## src/rtl/alu_seq_pkg.sv

```systemverilog
// Shared definitions for the bit-serial ALU sequencer: request opcodes,
// slice mux encodings, FSM states and the bit-counter width helper.
package alu_seq_pkg;

    localparam logic [2:0] OP_AND = 3'd0;
    localparam logic [2:0] OP_OR  = 3'd1;
    localparam logic [2:0] OP_ADD = 3'd2;
    localparam logic [2:0] OP_SUB = 3'd3;
    localparam logic [2:0] OP_SLT = 3'd4;
    localparam logic [2:0] OP_NOR = 3'd5;

    localparam logic [1:0] SL_AND  = 2'b00;
    localparam logic [1:0] SL_OR   = 2'b01;
    localparam logic [1:0] SL_SUM  = 2'b10;
    localparam logic [1:0] SL_LESS = 2'b11;

    typedef enum logic [1:0] {
        S_IDLE = 2'd0,
        S_RUN  = 2'd1,
        S_DONE = 2'd2
    } state_t;

    // Bits needed to index 0..w-1.
    function automatic int cnt_width(input int w);
        return (w <= 2) ? 1 : $clog2(w);
    endfunction

endpackage

```

## src/rtl/alu_bit_serial_sequencer_if.sv

```systemverilog
// Request/response handshake bundle between a requester and the sequencer.
interface alu_bit_serial_sequencer_if #(parameter int WIDTH = 64);

    logic             req_valid;
    logic             req_ready;
    logic [2:0]       req_op;
    logic [WIDTH-1:0] req_a;
    logic [WIDTH-1:0] req_b;
    logic             rsp_valid;
    logic             rsp_ready;
    logic [WIDTH-1:0] rsp_result;
    logic             rsp_ovf;
    logic             rsp_zero;

    modport master (
        output req_valid, req_op, req_a, req_b, rsp_ready,
        input  req_ready, rsp_valid, rsp_result, rsp_ovf, rsp_zero
    );

    modport slave (
        input  req_valid, req_op, req_a, req_b, rsp_ready,
        output req_ready, rsp_valid, rsp_result, rsp_ovf, rsp_zero
    );

endinterface

```

## src/rtl/alu_seq_decode.sv

```systemverilog
// Maps a request opcode onto the slice controls and the flags the
// sequencer needs to post-process the assembled word.
module alu_seq_decode
    import alu_seq_pkg::*;
(
    input  logic [2:0] op_i,
    output logic       ainv_o,
    output logic       binv_o,
    output logic [1:0] alu_op_o,
    output logic       cin0_o,
    output logic       is_slt_o,
    output logic       is_arith_o,
    output logic       is_rsvd_o
);

    // Opcode decode; reserved codes run as a harmless AND and are zeroed later.
    always_comb begin
        ainv_o     = 1'b0;
        binv_o     = 1'b0;
        alu_op_o   = SL_AND;
        cin0_o     = 1'b0;
        is_slt_o   = 1'b0;
        is_arith_o = 1'b0;
        is_rsvd_o  = 1'b0;
        case (op_i)
            OP_AND: alu_op_o = SL_AND;
            OP_OR:  alu_op_o = SL_OR;
            OP_ADD: begin
                alu_op_o   = SL_SUM;
                is_arith_o = 1'b1;
            end
            OP_SUB: begin
                binv_o     = 1'b1;
                alu_op_o   = SL_SUM;
                cin0_o     = 1'b1;
                is_arith_o = 1'b1;
            end
            OP_SLT: begin
                binv_o   = 1'b1;
                alu_op_o = SL_SUM;
                cin0_o   = 1'b1;
                is_slt_o = 1'b1;
            end
            OP_NOR: begin
                ainv_o   = 1'b1;
                binv_o   = 1'b1;
                alu_op_o = SL_AND;
            end
            default: is_rsvd_o = 1'b1;
        endcase
    end

endmodule

```

## src/rtl/alu_bit_serial_sequencer.sv

```systemverilog
// Drives a shared 1-bit ALU slice LSB first over WIDTH cycles, chaining the
// carry through a register and assembling the result word and flags.
module alu_bit_serial_sequencer
    import alu_seq_pkg::*;
#(
    parameter int WIDTH = 64
) (
    input  logic       clk,
    input  logic       rst,
    alu_bit_serial_sequencer_if.slave bus,
    output logic       alu_a_o,
    output logic       alu_b_o,
    output logic       alu_ainv_o,
    output logic       alu_binv_o,
    output logic [1:0] alu_op_o,
    output logic       alu_cin_o,
    output logic       alu_less_o,
    input  logic       alu_o_i,
    input  logic       alu_cout_i,
    input  logic       alu_set_i,
    input  logic       alu_ovf_i
);

    localparam int CW = cnt_width(WIDTH);
    localparam logic [CW-1:0] LAST = CW'(WIDTH - 1);

    state_t           state_q, state_d;
    logic [CW-1:0]    cnt_q;
    logic             carry_q;
    logic [WIDTH-1:0] a_q, b_q;
    logic [2:0]       op_q;
    logic [WIDTH-1:0] shift_q;
    logic [WIDTH-1:0] result_q;
    logic             ovf_q, zero_q;

    logic             accept, running, last_bit;
    logic             req_ready, rsp_valid;
    logic [2:0]       dec_op;
    logic             d_ainv, d_binv, d_cin0, d_slt, d_arith, d_rsvd;
    logic [1:0]       d_aluop;
    logic [WIDTH-1:0] shifted, final_word;

    // In IDLE decode the incoming opcode (for cin0); otherwise the latched one.
    assign dec_op = (state_q == S_IDLE) ? bus.req_op : op_q;

    alu_seq_decode u_decode (
        .op_i       (dec_op),
        .ainv_o     (d_ainv),
        .binv_o     (d_binv),
        .alu_op_o   (d_aluop),
        .cin0_o     (d_cin0),
        .is_slt_o   (d_slt),
        .is_arith_o (d_arith),
        .is_rsvd_o  (d_rsvd)
    );

    assign shifted = {alu_o_i, shift_q[WIDTH-1:1]};

    // Final word: SLT keeps only the corrected sign, reserved ops yield zero.
    always_comb begin
        final_word = shifted;
        if (d_rsvd)
            final_word = '0;
        else if (d_slt)
            final_word = {{(WIDTH-1){1'b0}}, alu_set_i ^ alu_ovf_i};
    end

    // FSM state register.
    always_ff @(posedge clk) begin
        if (rst)
            state_q <= S_IDLE;
        else
            state_q <= state_d;
    end

    // Next state, handshakes and slice drive; slice outputs idle at 0 outside RUN.
    always_comb begin
        state_d    = state_q;
        req_ready  = 1'b0;
        rsp_valid  = 1'b0;
        accept     = 1'b0;
        running    = 1'b0;
        last_bit   = 1'b0;
        alu_a_o    = 1'b0;
        alu_b_o    = 1'b0;
        alu_ainv_o = 1'b0;
        alu_binv_o = 1'b0;
        alu_op_o   = 2'b00;
        alu_cin_o  = 1'b0;
        case (state_q)
            S_IDLE: begin
                req_ready = 1'b1;
                if (bus.req_valid) begin
                    accept  = 1'b1;
                    state_d = S_RUN;
                end
            end
            S_RUN: begin
                running    = 1'b1;
                alu_a_o    = a_q[cnt_q];
                alu_b_o    = b_q[cnt_q];
                alu_ainv_o = d_ainv;
                alu_binv_o = d_binv;
                alu_op_o   = d_aluop;
                alu_cin_o  = carry_q;
                if (cnt_q == LAST) begin
                    last_bit = 1'b1;
                    state_d  = S_DONE;
                end
            end
            S_DONE: begin
                rsp_valid = 1'b1;
                if (bus.rsp_ready)
                    state_d = S_IDLE;
            end
            default: state_d = S_IDLE;
        endcase
    end

    // Operand latch, bit counter, carry chain, shift register and flags.
    always_ff @(posedge clk) begin
        if (rst) begin
            cnt_q    <= '0;
            carry_q  <= 1'b0;
            a_q      <= '0;
            b_q      <= '0;
            op_q     <= 3'd0;
            shift_q  <= '0;
            result_q <= '0;
            ovf_q    <= 1'b0;
            zero_q   <= 1'b0;
        end else if (accept) begin
            a_q     <= bus.req_a;
            b_q     <= bus.req_b;
            op_q    <= bus.req_op;
            cnt_q   <= '0;
            carry_q <= d_cin0;
            shift_q <= '0;
        end else if (running) begin
            shift_q <= shifted;
            carry_q <= alu_cout_i;
            cnt_q   <= cnt_q + 1'b1;
            if (last_bit) begin
                result_q <= final_word;
                ovf_q    <= d_arith & alu_ovf_i;
                zero_q   <= (final_word == '0);
            end
        end
    end

    assign alu_less_o     = 1'b0;
    assign bus.req_ready  = req_ready;
    assign bus.rsp_valid  = rsp_valid;
    assign bus.rsp_result = result_q;
    assign bus.rsp_ovf    = ovf_q;
    assign bus.rsp_zero   = zero_q;

endmodule

```

## src/flat_wrapper.sv

```systemverilog
// flat-port wrapper written by rule: the top's interface ports become plain ports
module alu_bit_serial_sequencer_flat import alu_seq_pkg::*;
#(
    parameter int WIDTH = 64
)
  (clk, rst, alu_a_o, alu_b_o, alu_ainv_o, alu_binv_o, alu_op_o, alu_cin_o, alu_less_o, alu_o_i, alu_cout_i, alu_set_i, alu_ovf_i, bus_req_valid, bus_req_op, bus_req_a, bus_req_b, bus_rsp_ready, bus_req_ready, bus_rsp_valid, bus_rsp_result, bus_rsp_ovf, bus_rsp_zero);
  alu_bit_serial_sequencer_if #(.WIDTH(WIDTH)) bus_i ();
  input  logic clk;
  input  logic rst;
  output logic alu_a_o;
  output logic alu_b_o;
  output logic alu_ainv_o;
  output logic alu_binv_o;
  output logic [1:0] alu_op_o;
  output logic alu_cin_o;
  output logic alu_less_o;
  input  logic alu_o_i;
  input  logic alu_cout_i;
  input  logic alu_set_i;
  input  logic alu_ovf_i;
  input wire logic [$bits(bus_i.req_valid)-1:0] bus_req_valid;
  input wire logic [$bits(bus_i.req_op)-1:0] bus_req_op;
  input wire logic [$bits(bus_i.req_a)-1:0] bus_req_a;
  input wire logic [$bits(bus_i.req_b)-1:0] bus_req_b;
  input wire logic [$bits(bus_i.rsp_ready)-1:0] bus_rsp_ready;
  output wire logic [$bits(bus_i.req_ready)-1:0] bus_req_ready;
  output wire logic [$bits(bus_i.rsp_valid)-1:0] bus_rsp_valid;
  output wire logic [$bits(bus_i.rsp_result)-1:0] bus_rsp_result;
  output wire logic [$bits(bus_i.rsp_ovf)-1:0] bus_rsp_ovf;
  output wire logic [$bits(bus_i.rsp_zero)-1:0] bus_rsp_zero;
  assign bus_i.req_valid = bus_req_valid;
  assign bus_i.req_op = bus_req_op;
  assign bus_i.req_a = bus_req_a;
  assign bus_i.req_b = bus_req_b;
  assign bus_i.rsp_ready = bus_rsp_ready;
  assign bus_req_ready = bus_i.req_ready;
  assign bus_rsp_valid = bus_i.rsp_valid;
  assign bus_rsp_result = bus_i.rsp_result;
  assign bus_rsp_ovf = bus_i.rsp_ovf;
  assign bus_rsp_zero = bus_i.rsp_zero;
  alu_bit_serial_sequencer #(.WIDTH(WIDTH)) u_core (.clk(clk), .rst(rst), .bus(bus_i), .alu_a_o(alu_a_o), .alu_b_o(alu_b_o), .alu_ainv_o(alu_ainv_o), .alu_binv_o(alu_binv_o), .alu_op_o(alu_op_o), .alu_cin_o(alu_cin_o), .alu_less_o(alu_less_o), .alu_o_i(alu_o_i), .alu_cout_i(alu_cout_i), .alu_set_i(alu_set_i), .alu_ovf_i(alu_ovf_i));
endmodule
```

## config.mk

```make
export PLATFORM = ihp-sg13g2
export DESIGN_NAME = alu_bit_serial_sequencer_flat
export DESIGN_NICKNAME = d
export VERILOG_FILES = /design/src/rtl/alu_seq_pkg.sv /design/src/rtl/alu_bit_serial_sequencer_if.sv /design/src/rtl/alu_seq_decode.sv /design/src/rtl/alu_bit_serial_sequencer.sv /design/src/flat_wrapper.sv
export SDC_FILE = /design/constraint.sdc
export NUM_CORES = 1
export LEC_CHECK = 0
export ABC_CLOCK_PERIOD_IN_PS = 3600
export BUFFER_PORTS_ARGS = -buffer_cell sg13g2_buf_2
export CORE_MARGIN = 25
export CORE_UTILIZATION = 51
export CTS_BUF_LIST = sg13g2_buf_4
export DETAILED_ROUTE_END_ITERATION = 12
export HOLD_SLACK_MARGIN = 0.1
export PLACE_DENSITY = 0.75
export SETUP_SLACK_MARGIN = 0.02
export SYNTH_ARGS = -nofsm -noshare
export SYNTH_HDL_FRONTEND = slang
export SYNTH_SLANG_ARGS = --single-unit
```

## constraint.sdc

```tcl
create_clock -name clk -period 3.6 [get_ports clk]
set_clock_uncertainty 0.1 [all_clocks]
set_input_delay 0.36 -clock clk [delete_from_list [all_inputs] [get_ports clk]]
set_output_delay 0.36 -clock clk [all_outputs]
set_load 0.005 [all_outputs]
```

; Word-level counts from Yosys, hierarchy flattened
; Cells that the tools add are included.
[classes]
n_shift = 0
multipliers = 0
mux = 32
addsub = 1
eq_ne = 11
div = 0
bitwise = 3
n_reduce_logical = 12
n_lt_le_gt_ge = 1
[ops]
columns = op, n
row1 = 2-to-1 mux 64 bit, 2
row2 = logical NOT 64 bit, 1
row3 = 2-to-1 mux 1 bit, 21
row4 = binary-select mux 1 bit (select 6 bit), 2
row5 = 2-to-1 mux 2 bit, 4
row6 = less-than comparator 6 x 7 -> 1 bit (second input constant), 1
row7 = adder 6 x 1 -> 6 bit (second input constant), 1
row8 = equality test 3 x 2 -> 1 bit (second input constant), 2
row9 = equality test 3 bit (second input constant), 2
row10 = equality test 6 bit (second input constant), 1
row11 = one-hot mux 2 bit (3 select lines), 1
row12 = AND reduction 3 bit, 2
row13 = OR reduction 2 bit, 3
row14 = OR reduction 3 bit, 2
row15 = OR reduction 6 bit, 1
row16 = inequality test 2 bit (second input constant), 2
row17 = one-hot mux 2 bit (2 select lines), 1
row18 = equality test 3 x 1 -> 1 bit (second input constant), 1
row19 = logical NOT 3 bit, 1
row20 = 2-to-1 mux 3 bit, 1
row21 = equality test 2 x 1 -> 1 bit (second input constant), 1
row22 = equality test 2 bit (second input constant), 1
row23 = logical NOT 2 bit, 1
row24 = inequality test 2 x 1 -> 1 bit (second input constant), 1
row25 = other kinds (4), 4
[totals]
latch_bits = 0
elab_cells = 70
mem_bits_ro = 0
mem_bits_rw = 0
regBits = 270
output_inout_bits = 76
input_bits = 139
memories = 0

; Longest topological paths before layout
; Gate-level depths: netlist of the first run.
[depth]
ltp_word = 7
ltp_mapped = 9
mapped_depth_nobuf = 6

; Cells and area by module
; A second synthesis of the first run with hierarchy kept.
[hier_totals]
cells_unflattened = 1363
area_unflattened_um2 = 23643.3
[by_module_without_submodules]
columns = mod, cells_per_inst, seq_area_each_um2, instances, area_each_um2
row1 = alu_bit_serial_sequencer, 1351, 13178.0, 1, 23538.1
row2 = alu_seq_decode, 12, 0.0, 1, 105.2

; Least setup slack after synthesis of the first run
; OpenSTA, ideal clock, no wires.
[synth_path]
path_kind = register to output
startpoint = reg u_core.cnt_q[0]
endpoint = out alu_a_o
t_required_ps = 3140
arrival_ps = 971
setup_slack_ps = 2169
n_path_buf = 2
path_stages_with_launch = 8
cell_sequence = dfrbpq_1 > buf_8 > buf_8 > mux4_1 > mux4_1 > nor2b_1 > a21oi_1 > a221oi_1
[synth_via]
elab_chain_len = 3
[synth_lines]
columns = item, line
row1 = from (decl), alu_bit_serial_sequencer.sv:28  ; logic [CW-1:0] cnt_q;
row2 = from (signal assigned), alu_bit_serial_sequencer.sv:142  ; cnt_q <= cnt_q + 1'b1;
row3 = binary-select mux 1 bit (select 6 bit), alu_bit_serial_sequencer.sv:100  ; alu_a_o = a_q[cnt_q];
row4 = 2-to-1 mux 1 bit (not written as such), alu_bit_serial_sequencer.sv:100
row5 = 2-to-1 mux 1 bit, alu_bit_serial_sequencer.sv:90  ; case (state_q)
row6 = to (decl), flat_wrapper.sv:10  ; output logic alu_a_o;
; No other way between the ends. The select of a mux whose other input is x is not followed.

; Worst setup path in the final report of the first run
; Ends and elaborated chain as after synthesis.

==> impl_results.md, run 1 <==
- Status: finished, final reports clean
- Clock sink total: 269
- Setup violators final: 0
- Max-cap viol count: 0
- DRT iter0 DRCs: 724
- CTS tree: built
- DRC: 0
- RSZ-0062 raised after global routing: false
- Power density cells: approximately 200 nW/um^2
- VDD IR max: 3.17 mV
- Critical path type: reg2out
- Setup TNS: 0 ns
- Average size of a mapped cell: approximately 18 sq um
- CP max FO: 8
- Crit-path max cell delay: 0.38 ns
- Root Driver: buf_4
- First-pass GRT wire length: 79700 microns
- Worst reg-to-reg setup slack: about 1.5 ns
- Count of pins over their slew limit: 0
- Crit path DAT: 2.13 ns
- Data required, critical path: 3.14 ns
- Worst-path clk slew: 0.05 ns
- Initial Util: a little over half
- GRT Total Usage: 9.82%
- Area occupied by multi-input gates: between 8000 and 9000 sq um
- Worst slew margin: 81.4%
- Share of layout cells above drive strength 1: 14.4%
- Synth area leaders: dfrbpq_1 (57%), nand2_1 (13%), a21oi_1 (8.1%)
- CTS Buf Count: 56
- Total iterations of the first detailed-routing run: 5
- Post_cts resized: 0
- Share of the yosys chip area belonging to registers: a little under three fifths
- Die area: 69000 sq um
- Hold Path Class: in2reg
- Final hold vios: 0
- Via count: 11.1k
- Initial antenna violation count: 0
- Max Buffers Root-to-Sink: 3
- IO Count: 215
- Vias in the first global route: 11.2k
- Largest net degree at the start of global routing: 9
- Worst-Margin Slew: around 0.47 ns
- Clock insertion delay at the later pin of the skew report: 0.40 ns
- WL/cell: roughly 26 microns
- Fillcell total: ~2.1k
- Yosys top cell by area: dfrbpq_1
- Crit-path slowest cell: buf_1
- Vias/cell: roughly 5.6
- # diodes: 0
- Post-synth top flop: dfrbpq_1
- Top cells by count, synth: nand2_1 (398), dfrbpq_1 (269), a21oi_1 (207), nor2_1 (85), a22oi_1 (64)
- Kind of start point of the critical path: register
- Final GP Congestion: 0.542
- Final HPWL DP: about 38000 microns
- Max H-tree Level: 3
- Die Wd: 263 microns
- PortBufs: 213
- Final Cycle Share: 71.9%
- Hold Worst Slack: 0.150 ns
- Vert. Die Dim: 263 microns
- Setup crit end kind: primary output
- Synth Register Bits: about 270
- TAP cells: 0
- Grt ovf: 0
- Final Util: around two thirds
- LEAKAGE: 1070 nW
- Area share of the largest cell type after synthesis: 57.2%
- Count of different cell masters after synthesis: 35
- Mapped Cells: 1264
- Minimum clock period: about 2.6 ns
- Fmax achieved: 0.386 GHz
- Core box area: ~44000 sq um
- Synth-to-Final Area Change: 28.6%
- Wirelength, routed: 52600 microns
- DRT antenna net count: 0
- Critical path, cell by cell: buf_1, buf_1, mux4_1, mux4_1, nor2b_1, a21oi_1, a221oi_1, buf_2
- Netlist Area Pre-Place: 23100 sq um
- Pins over their fanout limit: 0
- FP Rows: 55
- Ys Warns: 1
- Nets: between 2k and 2.5k
- Seq. cell area: 13200 sq um
- Most numerous cell in the Yosys netlist: nand2_1
==> flip-flops by register name (all words and copies together) (netlist names) <==
name	count
u_core.bus.rsp_result	64
u_core.shift_q	63
u_core.b_q	64
u_core.bus.rsp_ovf	1
u_core.a_q	64
u_core.carry_q	1
u_core.state_q	2
u_core.bus.rsp_zero	1
u_core.op_q	3
u_core.cnt_q	6
==> critical path: cells and delay by family (launching register included) <==
family / cells / cell delay [ns]
mux: 2 / 0.52
simple gates: 1 / 0.07
buf+inv: 3 / 0.73
flops: 1 / 0.23
compound gates: 2 / 0.18
==> cell usage in the layout, fill, tap and decap left out, drive strengths merged, types with 4 or more instances in the layout <==
| cell type | netlist | final |
|---|---|---|
| nand2b | 6 | 6 |
| nor4 | 17 | 17 |
| o21ai | 12 | 12 |
| dfrbpq | 269 | 269 |
| nor2 | 86 | 86 |
| nor3 | 10 | 10 |
| tiehi | 1 | 269 |
| a221oi | 4 | 4 |
| mux2 | 13 | 13 |
| nand4 | 4 | 4 |
| dlygate4sd3 | 0 | 134 |
| mux4 | 31 | 31 |
| nor2b | 6 | 6 |
| buf | 106 | 406 |
| inv | 7 | 34 |
| a21oi | 207 | 207 |
| nand2 | 400 | 400 |
| nand3 | 6 | 6 |
| a22oi | 64 | 64 |
==> where the power goes <==
group,internal [mW],switching (mW)
Sequential,4.14,0.0342
Combinational,0.236,0.245
Clock,0.610,0.720
Total,4.98,0.999
==> cell type report <==
cell class	count	area share, %
Sequential cell	269	44.5
Multi-Input combinational cell	880	28.2
Timing Repair Buffer	483	17.2
Tie cell	270	6.61
Clock buffer	57	2.79
Clock inverter	27	0.563
Inverter	7	0.129
==> path summary, 6_finish.rpt <==
check,startpoint,cells past startpoint,end
max,u_core.cnt_q[0]$_SDFFE_PP0P_,8,alu_a_o
min reg2reg,u_core.bus.rsp_zero$_SDFFE_PP0P_,2,u_core.bus.rsp_zero$_SDFFE_PP0P_
min,rst,4,u_core.carry_q$_SDFFE_PP0P_
max reg2reg,u_core.cnt_q[0]$_SDFFE_PP0P_,9,u_core.bus.rsp_result[43]$_SDFFE_PP0P_
==> logic make-up after synthesis <==
| kind of cell | count (synthesis) | share of synthesized area, % |
|---|---|---|
| AOI/OAI and AO/OA | 287 | 11.9 |
| and+or+nand+nor | 543 | 17.9 |
| muxes | 44 | 6.16 |
| DFF | 269 | 57.2 |
| buffers and inverters | 113 | 6.47 |
| other | 2 | 0.0630 |
| xor gates and xnor gates | 6 | 0.378 |
==> through the flow <==
step	total power, mW	cell area [sq um]	setup WS, ns	instances
after floorplan	4.47	25000	2.17	1532
after global placement	4.58	26500	1.42	1775
after detailed placement	4.59	26500	1.40	1775
after CTS	5.97	29600	0.968	1992
after global routing	6.16	29600	0.829	1993
final	5.98	29600	1.01	1993
==> routing by layer <==
layer | track usage (%) | wire [microns] | vias to the layer above
Metal1 | - | - | 5718
Metal2 | 26.0 | 29300 | 5119
Metal3 | 14.3 | 21700 | 235
Metal4 | 0.238 | 1690 | 0
Metal5 | 0 | 0 | -
==> repair_timing <==
item                                   4_1_cts  5_1_grt
endpoints found under the hold margin      135        1
setup buffers                                0        0
hold buffers                               133        1
setup endpoints to repair                    0        0
Note: power is estimated with default switching activity, not from simulation.
==> run 2: changes to the inputs <==
--- a/config.mk
+++ b/config.mk
@@ -5,7 +5,7 @@
 export SDC_FILE = /design/constraint.sdc
 export NUM_CORES = 1
 export LEC_CHECK = 0
-export ABC_CLOCK_PERIOD_IN_PS = 3600
+export ABC_CLOCK_PERIOD_IN_PS = 2400
 export BUFFER_PORTS_ARGS = -buffer_cell sg13g2_buf_2
 export CORE_MARGIN = 25
 export CORE_UTILIZATION = 51
==> constraint.sdc (replaced) <==
create_clock -name clk -period 2.4 [get_ports clk]
set_clock_uncertainty 0.1 [all_clocks]
set_input_delay 0.24 -clock clk [delete_from_list [all_inputs] [get_ports clk]]
set_output_delay 0.24 -clock clk [all_outputs]
set_load 0.005 [all_outputs]
==> impl_results.md, run 2 (synthesis gave the netlist of run 1 again) <==
- Status: finished, final reports clean
- Wirelength, routed: 53500 microns (+1.7%)
- Vias in the first global route: 11.4k (+1.3%)
- Worst slew margin: 89.6% (+8.2 points)
- Final GP Congestion: 0.550 (+1.5%)
- Placed cell count: 1781 (+0.34%)
- Critical path type: reg2out
- Hold Path Class: in2reg
- DRT iter0 DRCs: 755 (+4.3%)
- CTS Buf Count: 55 (-1.8%)
- FP Rows: 55 (unchanged)
- DRT antenna net count: 0 (unchanged)
- Share of layout cells above drive strength 1: 14.7% (+0.27 points)
- Minimum clock period: ~2.2 ns
- Largest net degree at the start of global routing: 9 (unchanged)
- Initial antenna violation count: 0 (unchanged)
- Root Driver: buf_4
- Crit path DAT: 1.89 ns (-0.24 ns)
- Post-route worst setup slack: 0.166 ns (-0.845 ns)
- TAP cells: 0 (unchanged)
- Commonest non-fill, non-tap cell in the layout: nand2_1
- Setup violators final: 0 (unchanged)
- Pwr Total: 9.00 mW (+50%)
- DRC: 0 (unchanged)
- Placed cell areas: 26500 sq um (+0.22%)
- Initial Util: 52.4% (unchanged)
- CP max FO: 8 (unchanged)
- Synth-to-Final Area Change: 29.3%
- Final instance area: 29800 sq um (+0.52%)
- Dpl ws: 0.481 ns (-0.916 ns)
- Power density cells: 302 nW/um^2 (+50%)
- Most frequent cells in the layout: nand2_1 (398), tiehi (269), dfrbpq_1 (268)
- Fin cells: 2004 (+0.55%)
- First-pass GRT wire length: 80800 microns (+1.4%)
- Final hold vios: 0 (unchanged)
- Count of pins over their slew limit: 0 (unchanged)
- Data required, critical path: 2.06 ns (-1.08 ns)
- GRT Total Usage: 10.0% (+0.22 points)
- # diodes: 0 (unchanged)
- Final HPWL DP: 38300 microns (about the same)
- Max Buffers Root-to-Sink: 3 (unchanged)
- Worst-Margin Slew: 0.260 ns (-0.206 ns)
- PortBufs: 213 (unchanged)
- Clock insertion delay at the later pin of the skew report: 0.39 ns (about the same)
- Kind of start point of the critical path: register
- Fmax achieved: 0.448 GHz
- Nets: 2117 (+0.52%)
- Pins over their fanout limit: 0 (unchanged)
- Final Cycle Share: 93.1%
- Core box area: 44000 sq um (unchanged)
- Grt ovf: 0 (unchanged)
- Hold Worst Slack: 0.118 ns (-0.0313 ns)
- Setup crit end kind: primary output
- Max-cap viol count: 0 (unchanged)
- Final Util: 67.7% (+0.35 points)
- Fillcell total: 2008 (-2.8%)
- Clock sink total: 269 (unchanged)
- Die area: 69000 sq um (unchanged)
- Vert. Die Dim: 263 microns (unchanged)
- Vias/cell: 5.64 (+1.5%)
- WL/cell: 26.7 microns (+1.1%)
- IO Count: 215 (unchanged)
- Setup TNS: 0 ns (unchanged)
- Total iterations of the first detailed-routing run: 5 (unchanged)
- LEAKAGE: 1080 nW (+0.68%)
- CTS tree: built
- Die Wd: 263 microns (unchanged)
- RSZ-0062 raised after global routing: false
- Via count: 11.3k (+2.0%)
- VDD IR max: 3.97 mV (+25%)
- Max H-tree Level: 3 (unchanged)
- Worst-path clk slew: 0.05 ns (about the same)
run 2: changes by cell type in the layout (fill, tap and decap cells not counted), sizes merged:
| cell | previous run | this run |
|---|---|---|
| inv | 34 | 33 |
| buf | 406 | 412 |
| dlygate4sd3 | 134 | 140 |
run 2: what timing repair did:
item | in CTS | in global routing
setup endpoints to repair | 0 | 2
setup buffers | 0 | 0
gates resized for setup | 0 | 3
endpoints found under the hold margin | 136 | 0
hold buffers | 140 | 0
run 2: path summary, 6_finish.rpt:
| path | from | endpoint | slack [ns] | depth (start not counted) |
|---|---|---|---|---|
| setup reg to reg | u_core.state_q[1]$_SDFFE_PP0P_ | u_core.a_q[53]$_SDFFE_PP0P_ | 0.34 | 8 |
| hold / removal | alu_set_i | u_core.bus.rsp_result[0]$_SDFFE_PP0P_ | 0.12 | 4 |
| hold reg to reg | u_core.bus.rsp_zero$_SDFFE_PP0P_ | u_core.bus.rsp_zero$_SDFFE_PP0P_ | 0.20 | 2 |
| setup / recovery | u_core.cnt_q[0]$_SDFFE_PP0P_ | alu_b_o | 0.17 | 7 |
run 2: area by class of cell:
class,instances,area [sq um],share of cell area [%]
tie,270,1960,6.58
sequential,269,13200,44.2
inverter,7,38.1,0.128
clock buffer,57,827,2.78
clock inverter,26,160,0.536
timing repair buffer,495,5270,17.7
multi-input combinational,880,8370,28.1
run 2: routing by layer:
metal	global-route usage, %	vias to the layer above	wire, microns	part of all wire, %
Metal1	-	5744	-	-
Metal2	26.1	5221	29300	55
Metal3	14.7	331	22000	41
Metal4	0.626	0	2240	4.2
Metal5	0	-	0	0
run 2: power breakdown:
group	total (mW)	internal (mW)	switching, mW
Clock	2.01	0.914	1.10
Combinational	0.736	0.363	0.373
Sequential	6.26	6.20	0.0534
run 2: critical path, cell delays in order, from the launching register on:
cell      delay (ns)
dfrbpq_1        0.27
buf_2           0.20
buf_1           0.22
mux4_1          0.28
mux2_1          0.12
a221oi_1        0.19
a221oi_1        0.11
buf_2           0.13
==> run 3: changes to the inputs <==
--- a/config.mk
+++ b/config.mk
@@ -8,11 +8,10 @@
 export ABC_CLOCK_PERIOD_IN_PS = 2400
 export BUFFER_PORTS_ARGS = -buffer_cell sg13g2_buf_2
 export CORE_MARGIN = 25
-export CORE_UTILIZATION = 51
+export CORE_UTILIZATION = 40
 export CTS_BUF_LIST = sg13g2_buf_4
 export DETAILED_ROUTE_END_ITERATION = 12
 export HOLD_SLACK_MARGIN = 0.1
-export PLACE_DENSITY = 0.75
 export SETUP_SLACK_MARGIN = 0.02
 export SYNTH_ARGS = -nofsm -noshare
 export SYNTH_HDL_FRONTEND = slang
==> impl_results.md, run 3 (synthesis gave the netlist of run 1 again) <==
- Max-cap viol count: 0 (unchanged)
- Power density cells: 300 nW/um^2 (-0.61%)
- Final GP Congestion: 0.552 (+0.33%)
- CTS tree: built
- GRT Total Usage: 7.89% (-2.1 points)
- Final HPWL DP: 39600 microns (+3.4%)
- Synth-to-Final Area Change: 29.2% (about the same)
- Clock sink total: 269 (unchanged)
- Worst slew margin: 87.6% (-2.1 points)
- Pins over their fanout limit: 0 (unchanged)
- Dpl ws: 0.538 ns (+0.0568 ns)
- Worst-Margin Slew: 0.311 ns (+0.0518 ns)
- FP Rows: 63 (+15%)
- VDD IR max: 10.5 mV (+160%)
- Core box area: 57000 sq um (+30%)
- IO Count: 215 (unchanged)
- Critical path type: reg2out
- Setup violators final: 0 (unchanged)
- RSZ-0062 raised after global routing: false
- Data required, critical path: 2.06 ns (about the same)
- Max Buffers Root-to-Sink: 3 (unchanged)
- Die area: 84100 sq um (+22%)
- Clock insertion delay at the later pin of the skew report: 0.38 ns (about the same)
- Initial Util: 40.4% (-12 points)
- First-pass GRT wire length: 78600 microns (-2.7%)
- Count of pins over their slew limit: 0 (unchanged)
- Crit path DAT: 1.89 ns (about the same)
- Commonest non-fill, non-tap cell in the layout: nand2_1
- Nets: 2122 (+0.24%)
- Vias in the first global route: 11.3k (-0.57%)
- WL/cell: 25.7 microns (-3.6%)
- Final hold vios: 0 (unchanged)
- Hold Path Class: reg2reg
- Setup crit end kind: primary output
- # diodes: 0 (unchanged)
- Most frequent cells in the layout: nand2_1 (398), dfrbpq_1 (269), tiehi (269)
- Post-route worst setup slack: 0.170 ns (+0.00408 ns)
- Kind of start point of the critical path: register
- Fmax achieved: 0.448 GHz (+0.18%)
- CP max FO: 7 (-1)
- Die Wd: 290 microns (+10%)
- Root Driver: buf_4
- Vert. Die Dim: 290 microns (+10%)
- DRT iter0 DRCs: 487 (-35%)
- TAP cells: 0 (unchanged)
- LEAKAGE: 1860 nW (+72%)
- CTS Buf Count: 56 (+1.8%)
- Setup TNS: 0 ns (unchanged)
- PortBufs: 213 (unchanged)
- DRC: 0 (unchanged)
- Initial antenna violation count: 0 (unchanged)
- Status: finished, final reports clean
- Minimum clock period: 2.23 ns (-0.00408 ns)
- Largest net degree at the start of global routing: 9 (unchanged)
- Grt ovf: 0 (unchanged)
- Via count: 10.8k (-4.1%)
- Max H-tree Level: 3 (unchanged)
- Worst-path clk slew: 0.05 ns (about the same)
- Total iterations of the first detailed-routing run: 4 (-1)
- Wirelength, routed: 51700 microns (-3.4%)
- DRT antenna net count: 0 (unchanged)
- Share of layout cells above drive strength 1: 14.3% (-0.32 points)
- Fillcell total: 3200 (+59%)
- Vias/cell: 5.40 (-4.2%)
- Final Cycle Share: 92.9% (-0.17 points)
run 3: cell count changes in the layout (fill, tap and decap cells not counted), sizes merged:
cell / delta
buf: +7
inv: -1
dlygate4sd3: -3
run 3: worst paths after layout:
kind | from | endpoint | slack (ns) | cells after the start
setup / recovery | u_core.cnt_q[0]$_SDFFE_PP0P_ | alu_b_o | 0.17 | 8
hold / removal | u_core.bus.rsp_ovf$_SDFFE_PP0P_ | u_core.bus.rsp_ovf$_SDFFE_PP0P_ | 0.20 | 2
setup reg to reg | u_core.cnt_q[3]$_SDFFE_PP0P_ | u_core.bus.rsp_result[62]$_SDFFE_PP0P_ | 0.67 | 8
hold reg to reg | u_core.bus.rsp_ovf$_SDFFE_PP0P_ | u_core.bus.rsp_ovf$_SDFFE_PP0P_ | 0.20 | 2
run 3: worst max-delay path, stage by stage, from the launching register on:
cell and delay (ns):
dfrbpq_1 0.25, buf_2 0.16, buf_2 0.18, mux4_1 0.20, mux4_1 0.16, nor2b_1 0.10
a21oi_1 0.05, a221oi_1 0.25, buf_2 0.15
run 3: stage by stage:
| step | utilization, % | hold slack, ns | total power [mW] | instance area (sq um) | instances |
|---|---|---|---|---|---|
| after global placement | 46.6 | 0.184 | 6.89 | 26600 | 1788 |
| final | 52.2 | 0.198 | 8.94 | 29800 | 2007 |
| after global routing | 52.2 | 0.219 | 9.24 | 29800 | 2007 |
| after CTS | 52.2 | 0.202 | 8.97 | 29800 | 2007 |
| after detailed placement | 46.6 | 0.189 | 6.90 | 26600 | 1788 |
| after floorplan | - | 0.175 | 6.71 | 25000 | 1532 |
run 3: where the power goes:
group / internal, mW / total [mW] / switching (mW)
clock network: 0.908 / 1.97 / 1.06
registers: 6.21 / 6.26 / 0.0496
logic: 0.359 / 0.714 / 0.354
run 3: metal layers:
layer | global-route usage, % | up-vias | share of wire [%] | routed length, microns
Metal1 | - | 5756 | - | -
Metal3 | 12.4 | 174 | 43 | 22300
Metal5 | 0 | - | 0.021 | 11
Metal2 | 19.7 | 4905 | 55 | 28200
Metal4 | 0.252 | 2 | 2.3 | 1210
run 3: timing repair:
action                                  4_1_cts  5_1_grt
hold endpoints to repair                    138        0
endpoints found under the setup margin        0        2
gates resized for setup                       0        2
hold buffers                                137        0
setup buffers                                 0        0
run 3: final cells by class:
class / count / area (sq um) / area share [%]
sequential: 269 / 13200 / 44.3
timing repair buffer: 499 / 5260 / 17.7
inverter: 7 / 38.1 / 0.128
clock buffer: 57 / 827 / 2.78
multi-input combinational: 880 / 8370 / 28.1
tie: 270 / 1960 / 6.58
clock inverter: 25 / 147 / 0.494
